The PDK used here is ASAP7 with modified .lib files: the timing, capacitance and power values were changed, while the .lef, .gds and wire RC files are unchanged. All results below are for the modified .lib, and differ from what the original PDK gives.

**src/rtl/voice_allocator_pkg.sv**
```systemverilog
// Shared types for the keyboard voice allocator: slot record, FSM states and commit actions.
package kbd_pkg;

  localparam int KBD_MAX_VOICES = 3;
  localparam int KBD_KEY_W      = 5;
  localparam int KBD_PRD_W      = 32;

  typedef struct packed {
    logic                 active;
    logic [KBD_KEY_W-1:0] key;
    logic [KBD_PRD_W-1:0] prd;
  } voice_t;

  typedef enum logic [1:0] {IDLE, SCAN, SHIFT, COMMIT} va_state_t;

  // Decided at the end of SCAN, applied to the slot array at COMMIT
  typedef enum logic [2:0] {
    ACT_RETRIG,
    ACT_APPEND,
    ACT_REMOVE,
    ACT_STEAL,
    ACT_DROP
  } va_act_t;

  function automatic voice_t mk_voice(input logic [KBD_KEY_W-1:0] key,
                                      input logic [KBD_PRD_W-1:0] prd);
    voice_t v;
    v.active = 1'b1;
    v.key    = key;
    v.prd    = prd;
    return v;
  endfunction

endpackage

```
**src/rtl/voice_allocator_if.sv**
```systemverilog
// Key-event handshake plus committed voice outputs of the voice allocator.
interface voice_allocator_if #(
  parameter int NUM_VOICES = 3,
  parameter int PRD_W      = 32,
  parameter int KEY_W      = 5
);

  logic                        key_valid;
  logic                        key_ready;
  logic                        key_on;
  logic [KEY_W-1:0]            key_id;
  logic [PRD_W-1:0]            key_prd;
  logic [NUM_VOICES*PRD_W-1:0] voice_prd;
  logic [1:0]                  notes;
  logic                        upd_done;
  logic                        drop;

  modport master (
    output key_valid, key_on, key_id, key_prd,
    input  key_ready, voice_prd, notes, upd_done, drop
  );

  modport slave (
    input  key_valid, key_on, key_id, key_prd,
    output key_ready, voice_prd, notes, upd_done, drop
  );

endinterface

```
**src/rtl/voice_allocator.sv**
```systemverilog
// Keeps active voices compacted oldest-first in slots 0..notes-1 and publishes them only at COMMIT.
// Define VOICE_STEAL_EN to evict the oldest voice on note-on to a full list (default: drop the event).
module voice_allocator
  import kbd_pkg::*;
#(
  parameter int NUM_VOICES = KBD_MAX_VOICES,
  parameter int PRD_W      = KBD_PRD_W,
  parameter int KEY_W      = KBD_KEY_W
) (
  input logic              clk,
  input logic              reset,
  voice_allocator_if.slave bus
);

  localparam int            IW   = $clog2(NUM_VOICES);
  localparam logic [1:0]    NV2  = 2'(NUM_VOICES);
  localparam logic [IW-1:0] LAST = IW'(NUM_VOICES - 1);

  va_state_t        state;
  va_act_t          act;
  voice_t           slots [NUM_VOICES];
  voice_t           nxt   [NUM_VOICES];
  logic [1:0]       cnt;
  logic [1:0]       nxt_cnt;
  logic [1:0]       cnt_m1;
  logic [IW-1:0]    idx;
  logic [IW-1:0]    idx_nx;
  logic [IW-1:0]    hit_idx;
  logic [IW-1:0]    hit_at;
  logic [IW-1:0]    top;
  logic             hit_found;
  logic             scan_hit;
  logic             hit_any;
  logic             ev_on;
  logic [KEY_W-1:0] ev_key;
  logic [PRD_W-1:0] ev_prd;

  assign scan_hit      = slots[idx].active && (slots[idx].key == ev_key);
  assign hit_any       = hit_found | scan_hit;
  assign hit_at        = hit_found ? hit_idx : idx;
  assign cnt_m1        = cnt - 2'd1;
  assign top           = IW'(cnt_m1);
  assign idx_nx        = idx + IW'(1);
  assign bus.key_ready = (state == IDLE);

  // Final slot image written at COMMIT; also the source of the published outputs
  always_comb begin
    nxt     = slots;
    nxt_cnt = cnt;
    case (act)
      ACT_RETRIG: nxt[hit_idx].prd = ev_prd;
      ACT_APPEND: begin
        nxt[IW'(cnt)] = mk_voice(ev_key, ev_prd);
        nxt_cnt       = cnt + 2'd1;
      end
      ACT_REMOVE: begin
        nxt[top] = '0;
        nxt_cnt  = cnt_m1;
      end
      ACT_STEAL:  nxt[LAST] = mk_voice(ev_key, ev_prd);
      default: ;
    endcase
  end

  always_ff @(posedge clk or posedge reset) begin
    if (reset) begin
      state     <= IDLE;
      act       <= ACT_DROP;
      cnt       <= '0;
      idx       <= '0;
      hit_idx   <= '0;
      hit_found <= 1'b0;
      ev_on     <= 1'b0;
      ev_key    <= '0;
      ev_prd    <= '0;
      for (int i = 0; i < NUM_VOICES; i++) slots[i] <= '0;
      bus.voice_prd <= '0;
      bus.notes     <= '0;
      bus.upd_done  <= 1'b0;
      bus.drop      <= 1'b0;
    end else begin
      bus.upd_done <= 1'b0;
      bus.drop     <= 1'b0;
      case (state)
        IDLE: begin
          if (bus.key_valid) begin
            ev_on     <= bus.key_on;
            ev_key    <= bus.key_id;
            ev_prd    <= bus.key_prd;
            idx       <= '0;
            hit_found <= 1'b0;
            state     <= SCAN;
          end
        end
        SCAN: begin
          if (scan_hit && !hit_found) begin
            hit_found <= 1'b1;
            hit_idx   <= idx;
          end
          if (idx != LAST) begin
            idx <= idx_nx;
          end else begin
            // Last slot examined: the hit from this cycle is folded in via hit_at
            hit_idx <= hit_at;
            state   <= COMMIT;
            if (ev_on) begin
              if (hit_any) begin
                act <= ACT_RETRIG;
              end else if (cnt != NV2) begin
                act <= ACT_APPEND;
              end else begin
`ifdef VOICE_STEAL_EN
                act   <= ACT_STEAL;
                idx   <= '0;
                state <= SHIFT;
`else
                act   <= ACT_DROP;
`endif
              end
            end else if (!hit_any) begin
              act <= ACT_DROP;
            end else begin
              act <= ACT_REMOVE;
              if (hit_at != top) begin
                idx   <= hit_at;
                state <= SHIFT;
              end
            end
          end
        end
        SHIFT: begin
          // Close the gap one slot per cycle; the vacated top slot is cleared at COMMIT
          slots[idx] <= slots[idx_nx];
          if (idx_nx == top) state <= COMMIT;
          else               idx   <= idx_nx;
        end
        COMMIT: begin
          slots <= nxt;
          cnt   <= nxt_cnt;
          for (int i = 0; i < NUM_VOICES; i++) bus.voice_prd[i*PRD_W +: PRD_W] <= nxt[i].prd;
          bus.notes    <= nxt_cnt;
          bus.upd_done <= 1'b1;
          bus.drop     <= (act == ACT_DROP);
          state        <= IDLE;
        end
        default: state <= IDLE;
      endcase
    end
  end

endmodule

```
**src/flat_wrapper.sv**
```systemverilog
// flat-port wrapper written by rule: the top's interface ports become plain ports
module voice_allocator_flat import kbd_pkg::*;
#(
  parameter int NUM_VOICES = KBD_MAX_VOICES,
  parameter int PRD_W      = KBD_PRD_W,
  parameter int KEY_W      = KBD_KEY_W
)
  (clk, reset, bus_key_valid, bus_key_on, bus_key_id, bus_key_prd, bus_key_ready, bus_voice_prd, bus_notes, bus_upd_done, bus_drop);
  voice_allocator_if #(.NUM_VOICES(NUM_VOICES), .PRD_W(PRD_W), .KEY_W(KEY_W)) bus_i ();
  input logic clk;
  input logic reset;
  input wire logic [$bits(bus_i.key_valid)-1:0] bus_key_valid;
  input wire logic [$bits(bus_i.key_on)-1:0] bus_key_on;
  input wire logic [$bits(bus_i.key_id)-1:0] bus_key_id;
  input wire logic [$bits(bus_i.key_prd)-1:0] bus_key_prd;
  output wire logic [$bits(bus_i.key_ready)-1:0] bus_key_ready;
  output wire logic [$bits(bus_i.voice_prd)-1:0] bus_voice_prd;
  output wire logic [$bits(bus_i.notes)-1:0] bus_notes;
  output wire logic [$bits(bus_i.upd_done)-1:0] bus_upd_done;
  output wire logic [$bits(bus_i.drop)-1:0] bus_drop;
  assign bus_i.key_valid = bus_key_valid;
  assign bus_i.key_on = bus_key_on;
  assign bus_i.key_id = bus_key_id;
  assign bus_i.key_prd = bus_key_prd;
  assign bus_key_ready = bus_i.key_ready;
  assign bus_voice_prd = bus_i.voice_prd;
  assign bus_notes = bus_i.notes;
  assign bus_upd_done = bus_i.upd_done;
  assign bus_drop = bus_i.drop;
  voice_allocator #(.NUM_VOICES(NUM_VOICES), .PRD_W(PRD_W), .KEY_W(KEY_W)) u_core (.clk(clk), .reset(reset), .bus(bus_i));
endmodule
```
**config.mk**
```make
export PLATFORM = asap7
export DESIGN_NAME = voice_allocator_flat
export DESIGN_NICKNAME = d
export VERILOG_FILES = /design/src/rtl/voice_allocator_pkg.sv /design/src/rtl/voice_allocator_if.sv /design/src/rtl/voice_allocator.sv /design/src/flat_wrapper.sv
export SDC_FILE = /design/constraint.sdc
export NUM_CORES = 1
export LEC_CHECK = 0
export BC_NLDM_LIB_FILES = /design/modified/asap7sc7p5t_AO_RVT_FF_nldm_211120.lib /design/modified/asap7sc7p5t_INVBUF_RVT_FF_nldm_220122.lib /design/modified/asap7sc7p5t_OA_RVT_FF_nldm_211120.lib /design/modified/asap7sc7p5t_SIMPLE_RVT_FF_nldm_211120.lib /design/modified/asap7sc7p5t_SEQ_RVT_FF_nldm_220123.lib
export BUFFER_PORTS_ARGS = -buffer_cell BUFx3_ASAP7_75t_R
export CAP_MARGIN = 30
export CORE_MARGIN = 2
export CORE_UTILIZATION = 55
export CORNER = BC
export DETAILED_ROUTE_END_ITERATION = 8
export HOLD_SLACK_MARGIN = 12.0
export PLACE_DENSITY = 0.76
export REMOVE_ABC_BUFFERS = 1
export SLEW_MARGIN = 5
export SYNTH_ARGS = -nofsm -noshare
export SYNTH_HDL_FRONTEND = slang
export SYNTH_SLANG_ARGS = --single-unit
```
**constraint.sdc**
```tcl
# times in ps, capacitances in fF
create_clock -name clk -period 580 [get_ports clk]
set_input_delay 29 -clock clk [delete_from_list [all_inputs] [get_ports clk]]
set_output_delay 29 -clock clk [all_outputs]
set_load 2 [all_outputs]
```
**asap7_excerpts/config.mk**
```make
# Excerpt of asap7/config.mk
# A value set with ?= is a default, which the design's own settings replace.
export DONT_USE_CELLS          = *x1p*_ASAP7* *xp*_ASAP7*
export DONT_USE_CELLS          += SDF* ICG*
export MIN_ROUTING_LAYER       ?= M2
export MIN_CLK_ROUTING_LAYER   ?= M4
export MAX_ROUTING_LAYER       ?= M7
```
**asap7_excerpts/tech.lef**
```lef
# Excerpt of asap7/lef/asap7_tech_1x_201209.lef
LAYER M2
  TYPE ROUTING ;
  DIRECTION HORIZONTAL ;
  WIDTH 0.018 ;
  PITCH 0.045 0.036 ;
END M2
LAYER M3
  TYPE ROUTING ;
  DIRECTION VERTICAL ;
  PITCH 0.036 ;
  WIDTH 0.018 ;
END M3
LAYER M4
  TYPE ROUTING ;
  DIRECTION HORIZONTAL ;
  PITCH 0.048 ;
  WIDTH 0.024 ;
END M4
LAYER M5
  TYPE ROUTING ;
  DIRECTION VERTICAL ;
  PITCH 0.048 ;
  WIDTH 0.024 ;
END M5
LAYER M6
  TYPE ROUTING ;
  DIRECTION HORIZONTAL ;
  PITCH 0.064 ;
  WIDTH 0.032 ;
END M6
LAYER M7
  TYPE ROUTING ;
  DIRECTION VERTICAL ;
  PITCH 0.064 ;
  WIDTH 0.032 ;
  TYPE ROUTING ;
  DIRECTION VERTICAL ;
END M7
# Excerpt of asap7/lef/asap7sc7p5t_28_R_1x_220121a.lef
SITE asap7sc7p5t
  CLASS CORE ;
  SIZE 0.054 BY 0.270 ;
END asap7sc7p5t
```
**asap7_excerpts/setRC.tcl**
```tcl
# Excerpt of asap7/setRC.tcl
# Resistance in kohm and capacitance in fF, per um of wire. Final timing uses extracted values instead.
set_layer_rc -layer M2 -resistance 4.62311E-02 -capacitance 1.84542E-01
set_layer_rc -layer M3 -resistance 3.63251E-02 -capacitance 1.53955E-01
set_layer_rc -layer M4 -resistance 2.03083E-02 -capacitance 1.89434E-01
set_layer_rc -layer M5 -resistance 1.93005E-02 -capacitance 1.71593E-01
set_layer_rc -layer M6 -resistance 1.18619E-02 -capacitance 1.76146E-01
set_layer_rc -layer M7 -resistance 1.25311E-02 -capacitance 1.47030E-01
set_wire_rc -signal -resistance 3.23151E-02 -capacitance 1.73323E-01
set_wire_rc -clock -resistance 5.13971E-02 -capacitance 1.44549E-01
```
**asap7_excerpts/modified/cells.lib**
```liberty
/* modified .lib (not the original values) */
/* An excerpt, not the whole library; the values are the modified ones that the flow read. Cells:
   for some kinds of gate, the type with the most total area after synthesis of the first run. Some
   cells of the worst setup path after synthesis of the first run are included. Delay tables are
   given for some arcs of that path, cut to the rows and columns near its slews and loads. Of an
   arc's conditions, only those that set its delay on the path are kept. The other tables are
   samples, cut to their first index points. Units and nominal conditions, the same in each file,
   are given once. Everything else is left out. */
/* /design/modified/asap7sc7p5t_AO_RVT_FF_nldm_211120.lib (modified) */
library (asap7sc7p5t_AO_RVT_FF_nldm_211120) {
  delay_model : table_lookup;
  capacitive_load_unit (1,ff);
  leakage_power_unit : "1pW";
  time_unit : "1ps";
  voltage_unit : "1V";
  nom_voltage : 0.77;
  lu_table_template (delay_template_7x7_x1) {
    variable_1 : input_net_transition;
    variable_2 : total_output_net_capacitance;
  }
  power_lut_template (power_template_7x7_x1) {
    variable_1 : input_transition_time;
    variable_2 : total_output_net_capacitance;
  }
  cell (AO21x2_ASAP7_75t_R) {
    area : 0.10206;
    pin (Y) {
      direction : output;
      function : "(A1 * A2) + (B)";
      max_capacitance : 92.16;
      timing () {
        related_pin : "B";
        timing_sense : positive_unate;
        timing_type : combinational;
        when : "(!A1 * !A2)";
        cell_rise (delay_template_7x7_x1) {
          index_1 ("5, 10, 20");
          index_2 ("1.44, 2.88");
          values ( \
            "8.14, 9.65917", \
            "9.19397, 10.7059", \
            "11.0416, 12.5456" \
          );
        }
      }
    }
    pin (A1) {
      direction : input;
      capacitance : 0.582457;
      rise_capacitance : 0.582457;
      fall_capacitance : 0.576133;
    }
    pin (A2) {
      direction : input;
      capacitance : 0.597425;
      rise_capacitance : 0.597353;
      fall_capacitance : 0.597425;
    }
    pin (B) {
      direction : input;
      capacitance : 0.597662;
      rise_capacitance : 0.590899;
      fall_capacitance : 0.597662;
    }
  }
  cell (AOI21x1_ASAP7_75t_R) {
    area : 0.11664;
    leakage_power () {
      value : 134.924;
    }
    pin (Y) {
      direction : output;
      function : "(!A1 * !B) + (!A2 * !B)";
      max_capacitance : 23.04;
      internal_power () {
        related_pin : "B";
        when : "(!A1 * !A2)";
        rise_power (power_template_7x7_x1) {
          index_1 ("5, 10");
          index_2 ("0.36, 0.72, 1.44");
          values ( \
            "0.246848, 0.250482, 0.25426", \
            "0.242694, 0.24471, 0.248267" \
          );
        }
      }
    }
    pin (A1) {
      direction : input;
      capacitance : 1.1654;
      rise_capacitance : 1.14988;
      fall_capacitance : 1.1654;
    }
    pin (A2) {
      direction : input;
      capacitance : 1.02438;
      rise_capacitance : 1.02351;
      fall_capacitance : 1.02438;
    }
    pin (B) {
      direction : input;
      capacitance : 1.16712;
      rise_capacitance : 1.16712;
      fall_capacitance : 1.16478;
    }
  }
}
/* /design/modified/asap7sc7p5t_INVBUF_RVT_FF_nldm_220122.lib (modified) */
library (asap7sc7p5t_INVBUF_RVT_FF_nldm_211120) {
  lu_table_template (delay_template_7x7_x1) {
    variable_1 : input_net_transition;
    variable_2 : total_output_net_capacitance;
  }
  cell (BUFx2_ASAP7_75t_R) {
    area : 0.0729;
    leakage_power () {
      value : 196.572;
    }
    pin (Y) {
      direction : output;
      function : "A";
      max_capacitance : 92.16;
      timing () {
        related_pin : "A";
        timing_sense : positive_unate;
        timing_type : combinational;
        cell_fall (delay_template_7x7_x1) {
          index_1 ("20, 40, 80");
          index_2 ("5.76, 11.52");
          values ( \
            "19.5763, 25.1635", \
            "23.6369, 29.2975", \
            "29.2361, 35.0533" \
          );
        }
      }
    }
    pin (A) {
      direction : input;
      capacitance : 0.536649;
      rise_capacitance : 0.536649;
      fall_capacitance : 0.536337;
    }
  }
  cell (INVx1_ASAP7_75t_R) {
    area : 0.04374;
    leakage_power () {
      value : 61.3185;
    }
    pin (Y) {
      direction : output;
      function : "!A";
      max_capacitance : 46.08;
      timing () {
        related_pin : "A";
        timing_sense : negative_unate;
        timing_type : combinational;
        cell_rise (delay_template_7x7_x1) {
          index_1 ("5, 10, 20");
          index_2 ("0.72, 1.44, 2.88");
          values ( \
            "3.34624, 4.6186, 7.11009", \
            "4.2985, 5.70207, 8.18233", \
            "5.64612, 7.51049, 10.4483" \
          );
        }
      }
    }
    pin (A) {
      direction : input;
      capacitance : 0.546973;
      rise_capacitance : 0.546942;
      fall_capacitance : 0.546973;
    }
  }
}
/* /design/modified/asap7sc7p5t_OA_RVT_FF_nldm_211120.lib (modified) */
library (asap7sc7p5t_OA_RVT_FF_nldm_211120) {
  lu_table_template (delay_template_7x7_x1) {
    variable_1 : input_net_transition;
    variable_2 : total_output_net_capacitance;
  }
  power_lut_template (power_template_7x7_x1) {
    variable_1 : input_transition_time;
    variable_2 : total_output_net_capacitance;
  }
  cell (OA211x2_ASAP7_75t_R) {
    area : 0.11664;
    pin (Y) {
      direction : output;
      function : "(A1 * B * C) + (A2 * B * C)";
      max_capacitance : 92.16;
      timing () {
        related_pin : "C";
        timing_sense : positive_unate;
        timing_type : combinational;
        when : "(A1 * A2 * B)";
        cell_fall (delay_template_7x7_x1) {
          index_1 ("5, 10, 20");
          index_2 ("1.44, 2.88, 5.76");
          values ( \
            "19.272, 21.3342, 24.6104", \
            "20.3561, 22.4277, 25.713", \
            "22.6854, 24.7605, 28.0351" \
          );
        }
      }
    }
    pin (A1) {
      direction : input;
      capacitance : 0.508696;
      rise_capacitance : 0.504441;
      fall_capacitance : 0.508696;
    }
    pin (A2) {
      direction : input;
      capacitance : 0.536194;
      rise_capacitance : 0.535863;
      fall_capacitance : 0.536194;
    }
    pin (B) {
      direction : input;
      capacitance : 0.410796;
      rise_capacitance : 0.410796;
      fall_capacitance : 0.404474;
    }
    pin (C) {
      direction : input;
      capacitance : 0.420425;
      rise_capacitance : 0.420425;
      fall_capacitance : 0.412793;
    }
  }
  cell (OA21x2_ASAP7_75t_R) {
    area : 0.10206;
    leakage_power () {
      value : 247.441;
    }
    pin (Y) {
      direction : output;
      function : "(A1 * B) + (A2 * B)";
      max_capacitance : 92.16;
      internal_power () {
        related_pin : "B";
        when : "(!A1 * A2)";
        rise_power (power_template_7x7_x1) {
          index_1 ("5, 10");
          index_2 ("1.44, 2.88, 5.76");
          values ( \
            "0.165825, 0.173499, 0.182051", \
            "0.161319, 0.168484, 0.17749" \
          );
        }
      }
    }
    pin (A1) {
      direction : input;
      capacitance : 0.581256;
      rise_capacitance : 0.573513;
      fall_capacitance : 0.581256;
    }
    pin (A2) {
      direction : input;
      capacitance : 0.609581;
      rise_capacitance : 0.609581;
      fall_capacitance : 0.609516;
    }
    pin (B) {
      direction : input;
      capacitance : 0.598142;
      rise_capacitance : 0.598142;
      fall_capacitance : 0.591497;
    }
  }
}
/* /design/modified/asap7sc7p5t_SIMPLE_RVT_FF_nldm_211120.lib (modified) */
library (asap7sc7p5t_SIMPLE_RVT_FF_nldm_250407) {
  lu_table_template (delay_template_7x7) {
    variable_1 : input_net_transition;
    variable_2 : total_output_net_capacitance;
  }
  cell (AND2x2_ASAP7_75t_R) {
    area : 0.08748;
    cell_leakage_power : 170.898;
    leakage_power () {
      value : 170.898;
    }
    pin (Y) {
      direction : output;
      function : "(A * B)";
      max_capacitance : 92.16;
      timing () {
        related_pin : "A";
        timing_sense : positive_unate;
        timing_type : combinational;
        cell_rise (delay_template_7x7) {
          index_1 ("5, 10");
          index_2 ("1.44, 2.88, 5.76");
          values ( \
            "11.1414, 13.0492, 16.3401", \
            "11.8851, 13.791, 17.0776" \
          );
        }
      }
    }
    pin (A) {
      direction : input;
      capacitance : 0.469387;
      rise_capacitance : 0.469387;
      fall_capacitance : 0.460016;
    }
    pin (B) {
      direction : input;
      capacitance : 0.478919;
      rise_capacitance : 0.478195;
      fall_capacitance : 0.478919;
    }
  }
  cell (NAND2x1_ASAP7_75t_R) {
    area : 0.08748;
    cell_leakage_power : 100.771;
    leakage_power () {
      value : 100.771;
    }
    pin (Y) {
      direction : output;
      function : "(!A) + (!B)";
      max_capacitance : 46.08;
      timing () {
        related_pin : "A";
        timing_sense : negative_unate;
        timing_type : combinational;
        cell_rise (delay_template_7x7) {
          index_1 ("5, 10, 20");
          index_2 ("0.72, 1.44, 2.88");
          values ( \
            "7.98759, 10.0499, 14.0588", \
            "9.6758, 11.7504, 15.7866", \
            "12.6631, 15.1316, 19.3269" \
          );
        }
      }
    }
    pin (A) {
      direction : input;
      capacitance : 0.830815;
      rise_capacitance : 0.830815;
      fall_capacitance : 0.804889;
    }
    pin (B) {
      direction : input;
      capacitance : 0.832023;
      rise_capacitance : 0.830784;
      fall_capacitance : 0.832023;
    }
  }
  cell (NOR3x1_ASAP7_75t_R) {
    area : 0.16038;
    cell_leakage_power : 85.8215;
    leakage_power () {
      value : 85.8215;
    }
    pin (Y) {
      direction : output;
      function : "(!A * !B * !C)";
      max_capacitance : 46.08;
      timing () {
        related_pin : "B";
        timing_sense : negative_unate;
        timing_type : combinational;
        cell_rise (delay_template_7x7) {
          index_1 ("10, 20, 40");
          index_2 ("1.44, 2.88, 5.76");
          values ( \
            "11.2945, 15.0666, 22.5101", \
            "13.2443, 17.41, 24.9019", \
            "15.8926, 20.8173, 29.3482" \
          );
        }
      }
    }
    pin (A) {
      direction : input;
      capacitance : 1.27735;
      rise_capacitance : 1.27735;
      fall_capacitance : 1.27316;
    }
    pin (B) {
      direction : input;
      capacitance : 1.24288;
      rise_capacitance : 1.19903;
      fall_capacitance : 1.24288;
    }
    pin (C) {
      direction : input;
      capacitance : 1.20791;
      rise_capacitance : 1.15929;
      fall_capacitance : 1.20791;
    }
  }
  cell (OR3x1_ASAP7_75t_R) {
    area : 0.08748;
    cell_leakage_power : 111.394;
    leakage_power () {
      value : 111.394;
    }
    pin (Y) {
      direction : output;
      function : "(A) + (B) + (C)";
      max_capacitance : 46.08;
    }
    pin (A) {
      direction : input;
      capacitance : 0.53603;
      rise_capacitance : 0.53603;
      fall_capacitance : 0.535023;
    }
    pin (B) {
      direction : input;
      capacitance : 0.502813;
      rise_capacitance : 0.493197;
      fall_capacitance : 0.502813;
    }
    pin (C) {
      direction : input;
      capacitance : 0.52994;
      rise_capacitance : 0.519194;
      fall_capacitance : 0.52994;
    }
  }
  cell (OR4x1_ASAP7_75t_R) {
    area : 0.10206;
    pin (Y) {
      direction : output;
      function : "(A) + (B) + (C) + (D)";
      max_capacitance : 46.08;
      timing () {
        related_pin : "D";
        timing_sense : positive_unate;
        timing_type : combinational;
        cell_fall (delay_template_7x7) {
          index_1 ("5, 10");
          index_2 ("1.44, 2.88, 5.76");
          values ( \
            "19.565, 22.8128, 28.2801", \
            "20.1121, 23.3565, 28.8233" \
          );
        }
      }
    }
    pin (A) {
      direction : input;
      capacitance : 0.538683;
      rise_capacitance : 0.538683;
      fall_capacitance : 0.537412;
    }
    pin (B) {
      direction : input;
      capacitance : 0.503189;
      rise_capacitance : 0.493758;
      fall_capacitance : 0.503189;
    }
    pin (C) {
      direction : input;
      capacitance : 0.502114;
      rise_capacitance : 0.491726;
      fall_capacitance : 0.502114;
    }
    pin (D) {
      direction : input;
      capacitance : 0.516963;
      rise_capacitance : 0.505669;
      fall_capacitance : 0.516963;
    }
  }
  cell (TIEHIx1_ASAP7_75t_R) {
    area : 0.04374;
    cell_leakage_power : 1.63456;
    leakage_power () {
      value : 1.63456;
    }
    pin (H) {
      direction : output;
      function : "1";
    }
  }
  cell (XNOR2x2_ASAP7_75t_R) {
    area : 0.16038;
    cell_leakage_power : 217.655;
    leakage_power () {
      value : 217.655;
    }
    pin (Y) {
      direction : output;
      function : "(A * B) + (!A * !B)";
      max_capacitance : 92.16;
      timing () {
        related_pin : "A";
        timing_sense : non_unate;
        timing_type : combinational;
        cell_rise (delay_template_7x7) {
          index_1 ("5, 10, 20");
          index_2 ("1.44, 2.88, 5.76");
          values ( \
            "16.5882, 18.4022, 21.6588", \
            "17.5126, 19.3308, 22.5842", \
            "19.1303, 20.9462, 24.208" \
          );
        }
      }
    }
    pin (A) {
      direction : input;
      capacitance : 0.844147;
      rise_capacitance : 0.839147;
      fall_capacitance : 0.844147;
    }
    pin (B) {
      direction : input;
      capacitance : 0.791185;
      rise_capacitance : 0.791185;
      fall_capacitance : 0.716209;
    }
  }
}
/* /design/modified/asap7sc7p5t_SEQ_RVT_FF_nldm_220123.lib (modified) */
library (asap7sc7p5t_SEQ_RVT_FF_nldm_220123) {
  lu_table_template (delay_template_7x7) {
    variable_1 : input_net_transition;
    variable_2 : total_output_net_capacitance;
  }
  power_lut_template (passive_power_template_7x1) {
    variable_1 : input_transition_time;
  }
  cell (DFFASRHQNx1_ASAP7_75t_R) {
    area : 0.37908;
    leakage_power () {
      value : 270.753;
    }
    pin (QN) {
      direction : output;
      function : "IQN";
      max_capacitance : 46.08;
      timing () {
        related_pin : "CLK";
        timing_sense : non_unate;
        timing_type : rising_edge;
        cell_fall (delay_template_7x7) {
          index_1 ("5, 10");
          index_2 ("1.44, 2.88, 5.76");
          values ( \
            "45.698, 52.835, 63.7206", \
            "47.435, 54.5728, 65.4551" \
          );
        }
      }
    }
    pin (CLK) {
      direction : input;
      capacitance : 0.387427;
      rise_capacitance : 0.387427;
      fall_capacitance : 0.387278;
      internal_power () {
        when : "(!D * !RESETN * !SETN * !QN)";
        rise_power (passive_power_template_7x1) {
          index_1 ("5, 10, 20");
          values ( \
            "0.337845, 0.332957, 0.328222" \
          );
        }
      }
    }
    pin (D) {
      direction : input;
      capacitance : 0.48004;
      rise_capacitance : 0.48004;
      fall_capacitance : 0.477793;
    }
    pin (RESETN) {
      direction : input;
      capacitance : 0.61824;
      rise_capacitance : 0.61824;
      fall_capacitance : 0.616233;
    }
    pin (SETN) {
      direction : input;
      capacitance : 0.896634;
      rise_capacitance : 0.894825;
      fall_capacitance : 0.896634;
    }
    ff (IQN,IQNN) {
      clear : "!SETN";
      clocked_on : "CLK";
      next_state : "!D";
      preset : "!RESETN";
    }
  }
}
```
Results with the modified .lib:
Cells and area after synthesis of the first run, for the excerpt's cell types
{"cell": "DFFASRHQNx1", "count": 262, "total_area_um2": 99.319}
{"cell": "OA21x2", "count": 218, "total_area_um2": 22.249}
{"cell": "AOI21x1", "count": 97, "total_area_um2": 11.314}
{"cell": "BUFx2", "count": 84, "total_area_um2": 6.124}
{"cell": "INVx1", "count": 129, "total_area_um2": 5.642}
{"cell": "NAND2x1", "count": 58, "total_area_um2": 5.074}
{"cell": "OA211x2", "count": 41, "total_area_um2": 4.782}
{"cell": "OR3x1", "count": 48, "total_area_um2": 4.199}
{"cell": "AND2x2", "count": 38, "total_area_um2": 3.324}
{"cell": "NOR3x1", "count": 5, "total_area_um2": 0.802}
{"cell": "XNOR2x2", "count": 4, "total_area_um2": 0.642}
{"cell": "AO21x2", "count": 3, "total_area_um2": 0.306}
{"cell": "OR4x1", "count": 2, "total_area_um2": 0.204}
{"cell": "TIEHIx1", "count": 1, "total_area_um2": 0.044}
{"cell": "types not in the excerpt (19)", "count": 278, "total_area_um2": 31.784}
{"cell": "all cells", "count": 1268, "total_area_um2": 195.809}

Cell delays on the worst setup path before layout of the first run
OpenSTA, ideal clock, no wires.
{"block": "synth_launch", "path_kind": "reg-to-reg", "launch_clk_at_ps": 0.0}
{"cell": "DFFASRHQNx1", "arc": "CLK to QN", "edge_in_out": "rise to fall", "input_slew_ps": 0.0, "load_cap_fF": 3.21, "cell_delay_ps": 52.4, "out_arrival_ps": 52.4}
{"cell": "BUFx2", "arc": "A to Y", "edge_in_out": "fall to fall", "input_slew_ps": 32.1, "load_cap_fF": 6.50, "cell_delay_ps": 22.8, "out_arrival_ps": 75.1}
{"cell": "OA211x2", "arc": "C to Y", "edge_in_out": "fall to fall", "input_slew_ps": 15.9, "load_cap_fF": 1.82, "cell_delay_ps": 22.3, "out_arrival_ps": 97.4}
{"cell": "OA21x2", "arc": "A1 to Y", "edge_in_out": "fall to fall", "input_slew_ps": 8.7, "load_cap_fF": 0.52, "cell_delay_ps": 11.5, "out_arrival_ps": 108.9}
{"cell": "OR4x1", "arc": "D to Y", "edge_in_out": "fall to fall", "input_slew_ps": 4.1, "load_cap_fF": 1.75, "cell_delay_ps": 20.2, "out_arrival_ps": 129.1}
{"cell": "NOR3x1", "arc": "B to Y", "edge_in_out": "fall to rise", "input_slew_ps": 10.5, "load_cap_fF": 4.53, "cell_delay_ps": 19.4, "out_arrival_ps": 148.5}
{"cell": "OA211x2", "arc": "A2 to Y", "edge_in_out": "rise to rise", "input_slew_ps": 31.9, "load_cap_fF": 0.59, "cell_delay_ps": 16.8, "out_arrival_ps": 165.3}
{"cell": "AO21x2", "arc": "B to Y", "edge_in_out": "rise to rise", "input_slew_ps": 5.6, "load_cap_fF": 0.48, "cell_delay_ps": 7.3, "out_arrival_ps": 172.6}
{"block": "synth_path_end", "arrival_ps": 172.6, "required_time_ps": 563.7, "path_slack_ps": 391.1}

Results with the modified .lib:
==> results of run 1 <==
through the flow:
stage	utilization (%)	total power [mW]	worst slack [ps]	area (um2)	cells
6_report	68.70	3.455	262.1	240.5	1970
5_1_grt	68.70	3.578	255.4	240.5	1970
4_1_cts	68.57	3.442	268.8	240.0	1967
3_5_place_dp	62.34	2.978	269.8	218.2	1720
3_3_place_gp	61.91	2.945	274.3	216.7	1714
2_1_floorplan	-	2.625	114.7	199.7	1430
state kept, by name, summed over array words and instances, names as in the netlist:
signal                cells
u_core.ev_key             5
u_core.slots            114
u_core.bus.drop           1
u_core.bus.upd_done       1
u_core.idx                2
u_core.act                3
u_core.ev_prd            32
u_core.hit_found          1
u_core.bus.notes          2
u_core.ev_on              1
u_core.state              2
u_core.bus.voice_prd     96
u_core.hit_idx            2
layout make-up:
cell class	count	area, um2	area share, %
tie	262	11.46	4.765
tap	138	4.024	1.673
clock inverter	2	0.1458	0.06062
multi-input combinational	775	83.25	34.61
inverter	131	5.803	2.413
clock buffer	48	7.305	3.037
timing repair buffer	352	29.20	12.14
sequential	262	99.32	41.29
synth_stat cells, types with 37 or more instances:
master and instances:
OR2x2 37, AND2x2 38, DFFASRHQNx1 262, AO21x1 54, OR3x1 48, AOI21x1 97, OAI21x1 42, OA21x2 218
INVx1 129, NAND2x1 58, BUFx2 84, OAI22x1 80, OA211x2 41
report_power, final:
group | internal (mW) | switching, mW | leakage [nW]
logic | 0.741 | 0.867 | 163
registers | 1.13 | 0.307 | 43.5
clock network | 0.207 | 0.203 | 14.1
worst min-delay path, delay by kind of cell:
kind	cells	cell delay [ps]
AO/OA/AOI/OAI	1	11
buffers and inverters	5	47
metal layers:
layer	vias up	global-route usage (%)	wire length (um)
M3	987	22.19	2378
M7	-	0	0
M4	131	1.867	468
M1	5198	-	-
M6	0	0	0
M2	8291	24.53	1599
M5	0	1.669	119
path summary, 6_finish.rpt:
kind,end,slack [ps]
min in group asynchronous,u_core.ev_key[2],22
worst min-delay path,u_core.ev_prd[30],16
max in group asynchronous,u_core.slots[13],477
worst max register to register,u_core.slots[70],262
worst max-delay path,u_core.slots[70],262
worst min register to register,u_core.bus.voice_prd[17],39
timing repair:
item                                   in CTS  in global routing
setup endpoints to repair                   0                  0
hold buffers                              197                  2
endpoints found under the hold margin     159                  2
cells by family after synthesis:
logic type | Yosys count | share of synthesized area (%)
compound gates | 553 | 31.99
flops | 262 | 50.72
buf+inv | 230 | 6.798
simple gates | 216 | 9.978
xor+xnor | 6 | 0.4914
other cells | 1 | 0.02234
==> key figures, run 1 <==
CTS
  • TritonCTS Buffers: 29
  • Worst skew pair latency: 59 ps
  • Deepest clock path buffer count: 3
  • Htree depth: 1
  • Clock transition at the registers of the reported paths: about 9.7 ps
  • CTS sink count: 262
  • CTS tree: done
  • CTS resizes: 0
  • Root Buffer: BUFx4
  • Post-CTS setup buffers: 0

Min path
  • Min-Delay Path Depth: 6
  • Hold_sp: bus_key_prd[30]
  • Hold Crit Class: input port to register

Finish
  • Share of cells above drive strength 1: a little over two fifths
  • Fillers: ~1.8k
  • N_diodes: 0
  • Nets: between 1.5k and 2k
  • Commonest non-fill, non-tap cells in the layout: 262 x DFFASRHQNx1, 262 x TIEHIx1, 218 x OA21x2
  • Layout area overhead: 22.83%

STA
  • Clk_skew: ~5.0 ps
  • Worst-Margin Slew: 255.1 ps
  • Fin crit period: 317.9 ps
  • Number of hold violations in the final report: 0
  • Max_slew headroom: 20.27%
  • Fmax: between 3000 and 4000 MHz
  • Final setup vio count: 0
  • Slew Viols, Final: 0
  • Total negative slack: 0 ps
  • Tcrit/Tclk final: approximately 55%
  • RSZ-0062 raised after global routing: no
  • Min Hold Slack: about 16 ps

Worst setup path
  • Crit Path Class: register to register
  • R2R cell count: 6
  • Crit-path leading delay family: flip-flops
  • Worst stage delay on the critical path: around 110 ps
  • CP Max Fanout: 33
  • CP startpoint kind: register
  • Critical path endpoint category: register
  • WP data arrival: between 300 and 400 ps
  • Critical Path Start: u_core.idx[0]
  • Most numerous cell on the critical path: AO21x1
  • Critical Path RT: around 620 ps
  • Crit path max-delay cell type: DFFASRHQNx1
  • CP Cell Sequence: INVx1, AO21x1, NAND2x2, AO21x1, AOI21x1, OAI22x1
  • CP bufs+invs: 1
  • Levels on crit path: 6
  • Critical R2R Launch: u_core.idx[0]

Routing
  • Post-route ant nets: 0
  • Pre-Repair DR Iteration Count: 4
  • DRC: 0
  • Routed WL per cell: approximately 2.3 um
  • Detailed router's first-iteration violation count: between 400 and 500
  • Vias: approximately 15k
  • Vias per cell: around 7.4
  • Final wirelength: approximately 4600 um

Power
  • LEAKAGE: roughly 220 nW
  • VDD IR max: 3998 uV
  • Power Density: 14370 nW/um2

Die
  • IO Count: 142
  • Die Height: 22.87 um
  • Core area: 350.1 um2
  • Initial Utilization: between 50% and 60%
  • Die width: between 20 and 25 um
  • Die area: approximately 520 um2
  • Std cell rows: roughly 70

Job
  • Maxcap violations: 0

Synthesis
  • Cells taking the most area after synthesis: DFFASRHQNx1 51%, OA21x2 11%, OAI22x1 6.0%
  • Post-synth top flop: DFFASRHQNx1
  • Yosys Warn Count: 1
  • Seq/Total Area, Yosys: between 50% and 60%
  • Synthesis-stage register bit count: ~260
  • Post-synth ARST share: 100.0%
  • Share of the synthesized area in the top cell type: 50.72%
  • Post-Syn Area: around 200 um2
  • Synth Instances: 1268
  • Syn_area_per_cell: between 0.15 and 0.2 um2
  • Count of cell types in the netlist: 33
  • Yosys top cell by area: DFFASRHQNx1

Global route
  • Grt total ovfl: 0
  • Largest net degree at the start of global routing: between 100 and 150
  • Number of global-route vias before repair: roughly 13k
  • GRT Overall Usage: between 10% and 20%
  • First-pass GRT wire length: between 7000 and 8000 um

Placement
  • IO buf count: around 140
  • GP Congestion: around 0.57
  • Hpwl dp: ~2800 um

Outcome
  • Status: finished, final reports clean
(Power assumes the default switching activity.)
==> run 2, diff against run 1 <==
Settings changed: ABC_AREA set to 1.
Clock period 580 ps to 320 ps, I/O delays scaled along.
Results with the modified .lib:
==> run 2 against run 1 <==
  * Combinational power up 99%
  * Power grew 80%
  * Largest cell class unchanged
  * Highest routed layer unchanged
  * First-iteration DRC count rose by 1.4%
  * Core utilization grew 0.16 points
  * Synthesized cell count increased by 8.5%
  * Global-route usage barely moved
  * Hold slack got worse by 1.6 ps
  * Clock skew decreased by 0.95 ps
  * Non-clock buffer count grew 6
  * Flip-flop and latch count is the same
  * Routed wire length increased by 0.77%
  * Sequential share of layout area shrank 0.095 points
==> key figures, run 2 <==
CTS
  • Htree depth: 1
  • Worst skew pair latency: between 50 and 60 ps
  • Root Buffer: BUFx4
  • TritonCTS Buffers: 28
  • Deepest clock path buffer count: 3
  • CTS sink count: about 260
  • CTS resizes: 0
  • Clock transition at the registers of the reported paths: 9 ps
  • CTS tree: done

Global route
  • Grt total ovfl: 0
  • GRT Overall Usage: around 10%
  • Number of global-route vias before repair: between 10k and 15k
  • Largest net degree at the start of global routing: ~150
  • First-pass GRT wire length: just over 7000 um

STA
  • Slew Viols, Final: 0
  • Fin crit period: approximately 250 ps
  • Tcrit/Tclk final: around 79%
  • Max_slew headroom: around three fifths
  • RSZ-0062 raised after global routing: no
  • Fmax: about 4000 MHz
  • Total negative slack: 0 ps
  • Worst-Margin Slew: roughly 130 ps
  • Clk_skew: approximately 4.1 ps
  • Final setup vio count: 0
  • Setup ws final: around 70 ps
  • Number of hold violations in the final report: 0
  • Min Hold Slack: between 10 and 15 ps

Synthesis
  • Cells taking the most area after synthesis: DFFASRHQNx1 51%, AO21x1 8.9%, AO22x1 7.3%
  • Yosys top cell by area: DFFASRHQNx1
  • Count of cell types in the netlist: 35
  • Share of the synthesized area in the top cell type: between 50% and 60%
  • Post-synth top flop: DFFASRHQNx1
  • Most frequent cell after synthesis: INVx1
  • Synth Instances: 1376
  • Synthesis-stage register bit count: about 260
  • Post-Syn Area: slightly below 200 um2
  • Yosys Warn Count: 1
  • Seq/Total Area, Yosys: between 50% and 60%
  • Syn_area_per_cell: between 0.1 and 0.15 um2
  • Post-synth ARST share: 100.0%
  • Most frequent cells after synthesis: 285 x INVx1, 262 x DFFASRHQNx1, 198 x AO21x1

Finish
  • Largest regs: u_core.slots (114), u_core.bus.voice_prd (96), u_core.ev_prd (32)
  • Total area of multi-input combinational cells: around 77 um2
  • Layout area overhead: 23.37%
  • Fillers: between 1.5k and 2k
  • Fin cells: roughly 2.1k
  • Biggest register: u_core.slots
  • Commonest non-fill, non-tap cells in the layout: 283 x INVx1, 262 x DFFASRHQNx1, 262 x TIEHIx1
  • Nets: between 1.5k and 2k
  • Share of cells above drive strength 1: 29.66%
  • Max reg flops: roughly 110
  • Most common cell after layout, fill and taps aside: INVx1
  • N_diodes: 0
  • Reg area: a little under 100 um2

Die
  • Std cell rows: ~70
  • Die width: approximately 23 um
  • Core area: about 350 um2
  • Die area: approximately 520 um2
  • IO Count: roughly 140
  • Initial Utilization: between 50% and 60%
  • Die Height: 22.85 um

Worst setup path
  • Critical R2R Launch: u_core.idx[1]
  • Crit path max-delay cell type: DFFASRHQNx1
  • R2R Setup Slk: 69 ps
  • CP bufs+invs: 2
  • Worst stage delay on the critical path: about 77 ps
  • Most numerous cell on the critical path: NOR2x1
  • CP startpoint kind: register
  • CP Cell Sequence: INVx2, NOR2x1, OA21x2, BUFx6f, NOR2x1, AOI21x1
  • R2R cell count: 6
  • R2r endpoint: u_core.slots[44]
  • Crit Path Class: register to register
  • Critical Path RT: approximately 360 ps
  • Crit-path leading delay family: flip-flops
  • Critical path endpoint category: register
  • CP Max Fanout: 44
  • WP data arrival: a little under 300 ps

Placement
  • Placement Setup Slack: 87.88 ps
  • GP Congestion: around 0.57
  • Hpwl dp: around 2900 um
  • IO buf count: around 140
  • Placed Cells: around 1.9k

Min path
  • Hold Crit Class: input port to async pin

Outcome
  • Status: finished, final reports clean

Job
  • Maxcap violations: 0

Routing
  • DRC: 0
  • Vias: about 15k
  • Routed WL per cell: approximately 2.2 um
  • Final wirelength: between 4000 and 5000 um
  • Vias per cell: 7.100
  • Detailed router's first-iteration violation count: 423
  • Post-route ant nets: 0
  • Pre-Repair DR Iteration Count: 4

Power
  • LEAKAGE: 202.6 nW
  • Power Density: ~26000 nW/um2
  • VDD IR max: 10350 uV
  • Total power: 6.209 mW
## run 2: cell types whose count changed after synthesis, sizes merged, moves of 37 or more
cell,before,now
OR3,48,3
AOI21,97,46
OA211,41,1
OA21,218,39
OAI22,80,2
NOR2,5,59
AO22,2,109
INV,131,290
AO21,57,201
AND2,38,75
## run 2: how the worst max path moves through the flow
stage / cells after the start / endpoint / startpoint / slack [ps]
final: 6 / u_core.slots[44] / u_core.idx[1] / 69
after CTS: 8 / u_core.slots[92] / u_core.act[0] / 85
after global placement: 8 / u_core.slots[76] / u_core.act[0] / 91
after floorplan: 6 / u_core.slots[70] / u_core.state[0] / -400
after global routing: 6 / u_core.slots[44] / u_core.idx[1] / 66
after detailed placement: 8 / u_core.slots[76] / u_core.act[0] / 88
## run 2: layout make-up
type	count	area share (%)
Sequential cell	262	41.20
Multi-Input combinational cell	741	31.84
Timing Repair Buffer	358	12.10
Inverter	290	5.334
Tie cell	262	4.754
Clock buffer	49	3.109
Tap cell	138	1.669
## run 2: worst min-delay path, stage by stage
cell,delay [ps]
BUFx2,9
BUFx2,10
BUFx2,10
BUFx3,9
BUFx2,10
INVx3,2
BUFx2,35
## run 2: cells by family after synthesis
group / synth area share, %
flops: 50.83
simple gates: 10.77
other cells: 0.02238
xor+xnor: 0.4925
buf+inv: 9.902
compound gates: 27.99
## run 2: layer usage
| layer | up-vias | global-route usage (%) | wire (um) |
|---|---|---|---|
| M1 | 5383 | - | - |
| M2 | 8271 | 24.33 | 1568 |
| M3 | 1116 | 21.86 | 2360 |
| M4 | 141 | 2.234 | 547 |
| M5 | 0 | 1.842 | 125 |
| M6 | 0 | 0 | 0 |
| M7 | - | 0 | 0 |
## run 2: timing repair
item / 4_1_cts / 5_1_grt
hold buffers: 198 / 2
endpoints found under the hold margin: 192 / 2
setup buffers: 0 / 0
## run 2: metrics by stage
stage	area (um2)	util [%]
after floorplan	200.3	-
after global placement	218.4	62.37
after detailed placement	218.7	62.46
after CTS	240.6	68.72
after global routing	241.1	68.86
final	241.1	68.86
## run 2: power breakdown
group	internal, mW	switching, mW	leakage (nW)
Sequential	2.00	0.245	41.2
Clock	0.383	0.368	14.4
Combinational	1.29	1.92	147
Total	3.67	2.54	203
==> run 3, diff against run 2 <==
Settings changed: CORE_UTILIZATION 55 to 54, PLACE_DENSITY 0.76 to 0.78.
Clock period 320 ps to 230 ps, I/O delays scaled along.
Results with the modified .lib:
==> run 3 against run 2 <==
  * Flip-flop and latch count is the same
  * Power grew 40%
  * Worst setup slack lost 53 ps
  * Die area grew 1.5%
  * Design area grew 1.8%
  * Clock power grew 36%
  * Global-route usage grew 0.14 points
  * Hold slack gained 2.0 ps
  * Routed wire length grew 2.6%
  * Cell count grew 2.8%
  * Critical path type unchanged
==> key figures, run 3 (synthesized netlist as in run 2, its figures left out) <==
CTS
  • TritonCTS Buffers: 29
  • Worst skew pair latency: a little under 60 ps
  • CTS resizes: 0
  • Clock transition at the registers of the reported paths: 8 ps
  • Root Buffer: BUFx4
  • Deepest clock path buffer count: 3
  • CTS tree: done
  • CTS sink count: roughly 260
  • Htree depth: 1
  • Post-CTS setup buffers: 0

Routing
  • Post-route ant nets: 0
  • M4 wire length: roughly 600 um
  • M3 wire length: between 2000 and 2500 um
  • Routed WL per cell: about 2.2 um
  • Wire length on M2: ~1600 um
  • Final wirelength: between 4000 and 5000 um
  • Vias: between 15k and 20k
  • DRC: 0
  • Detailed router's first-iteration violation count: 435
  • Vias per cell: approximately 7
  • Pre-Repair DR Iteration Count: 4

Min path
  • Hold Crit Class: input port to register
  • Hold Path End: u_core.ev_prd[15]
  • Min-Delay Path Depth: 8
  • Hold_sp: bus_key_prd[15]

STA
  • RSZ-0062 raised after global routing: no
  • Min Hold Slack: between 15 and 20 ps
  • Max_slew headroom: a little over half
  • Fin crit period: between 200 and 250 ps
  • Number of hold violations in the final report: 0
  • Slew Viols, Final: 0
  • Worst-Margin Slew: between 100 and 150 ps
  • Fmax: 4663 MHz
  • Tcrit/Tclk final: between 90% and 100%
  • Clk_skew: between 4 and 5 ps
  • Setup ws final: 15.54 ps
  • Final setup vio count: 0

Global route
  • Number of global-route vias before repair: roughly 14k
  • First-pass GRT wire length: between 7000 and 8000 um
  • GRT Overall Usage: between 10% and 20%
  • Grt total ovfl: 0
  • Largest net degree at the start of global routing: ~180

Power
  • LEAKAGE: approximately 210 nW
  • Power Density: 35500 nW/um2
  • VDD IR max: between 10000 and 15000 uV

Die
  • Initial Utilization: between 50% and 60%
  • Die Height: roughly 23 um
  • Die area: roughly 530 um2
  • Std cell rows: about 70
  • IO Count: roughly 140
  • Core area: 353.1 um2
  • Die width: approximately 23 um

Job
  • Maxcap violations: 0

Outcome
  • Status: finished, final reports clean

Finish
  • Biggest register: u_core.slots
  • Reg area: between 90 and 100 um2
  • Layout area overhead: 25.59%
  • Max reg flops: 114
  • Fillers: between 1.5k and 2k
  • Commonest non-fill, non-tap cells in the layout: 283 x INVx1, 262 x DFFASRHQNx1, 262 x TIEHIx1
  • N_diodes: 0
  • Most common cell after layout, fill and taps aside: INVx1
  • Largest regs: u_core.slots (114), u_core.bus.voice_prd (96), u_core.ev_prd (32)
  • Nets: ~2k
  • Total area of multi-input combinational cells: between 70 and 80 um2
  • Share of cells above drive strength 1: between 30% and 40%

Worst setup path
  • Critical path endpoint category: register
  • R2R cell count: 4
  • Critical R2R Launch: u_core.state[1]
  • CP startpoint kind: register
  • R2R Setup Slk: ~16 ps
  • Crit Path Class: register to register
  • WP data arrival: about 260 ps
  • CP Max Fanout: 180
  • R2r endpoint: u_core.bus.voice_prd[32]
  • Critical Path RT: 279 ps

Placement
  • Placement Setup Slack: ~24 ps
  • IO buf count: about 140
  • Hpwl dp: roughly 3100 um
  • GP Congestion: a little under 0.6
-- run 3: timing repair --
item	in CTS	in global routing
hold buffers	237	2
hold endpoints to repair	304	2
endpoints found under the setup margin	0	0
-- run 3: worst max-delay path: stages (launching register included) --
cell	delay (ps)
DFFASRHQNx1	64
NOR2x2	21
BUFx24	24
NAND2x1	43
OAI21x1	9
-- run 3: worst max path at each step --
stage                               start                  endpoint  depth (start not counted)
final                     u_core.state[1]  u_core.bus.voice_prd[32]                          4
after detailed placement    u_core.idx[1]          u_core.slots[55]                          7
after CTS                   u_core.idx[1]          u_core.slots[55]                          7
after floorplan           u_core.state[0]          u_core.slots[70]                          6
after global routing        u_core.idx[1]          u_core.slots[55]                          7
after global placement      u_core.idx[1]          u_core.slots[42]                          7
-- run 3: per-stage QoR --
stage / cell area [um2] / cells / setup TNS, ps / utilization [%] / power [mW]
finish: 245.4 / 2158 / 0 / 69.49 / 8.712
floorplan: 200.3 / 1555 / -78818 / - / 5.850
detailed placement: 220.9 / 1871 / 0 / 62.55 / 7.488
global route: 245.4 / 2158 / 0 / 69.49 / 9.032
global placement: 220.9 / 1871 / 0 / 62.55 / 7.405
CTS: 245.3 / 2156 / 0 / 69.45 / 8.672
-- run 3: area by class of cell --
type                            instances  share of cell area (%)
Tie cell                              262                   4.670
Multi-Input combinational cell        741                   31.28
Tap cell                              138                   1.640
Clock buffer                           47                   2.870
Timing Repair Buffer                  417                   13.80
Sequential cell                       262                   40.47
Inverter                              290                   5.240
Clock inverter                          1                 0.02971
-- run 3: routing by layer --
metal / up-vias / global-route usage [%] / share of wire, %
M5: 2 / 1.841 / 2.7
M2: 8322 / 24.66 / 34
M6: 0 / 0 / 0
M4: 156 / 2.084 / 13
M1: 5501 / - / -
M3: 1185 / 22.35 / 50
M7: - / 0 / 0
-- run 3: power breakdown --
group	leakage [nW]	internal (mW)	switching [mW]
clock	13.5	0.501	0.516
sequential	41.2	2.78	0.318
combinational	156	1.86	2.73
total	210	5.14	3.57
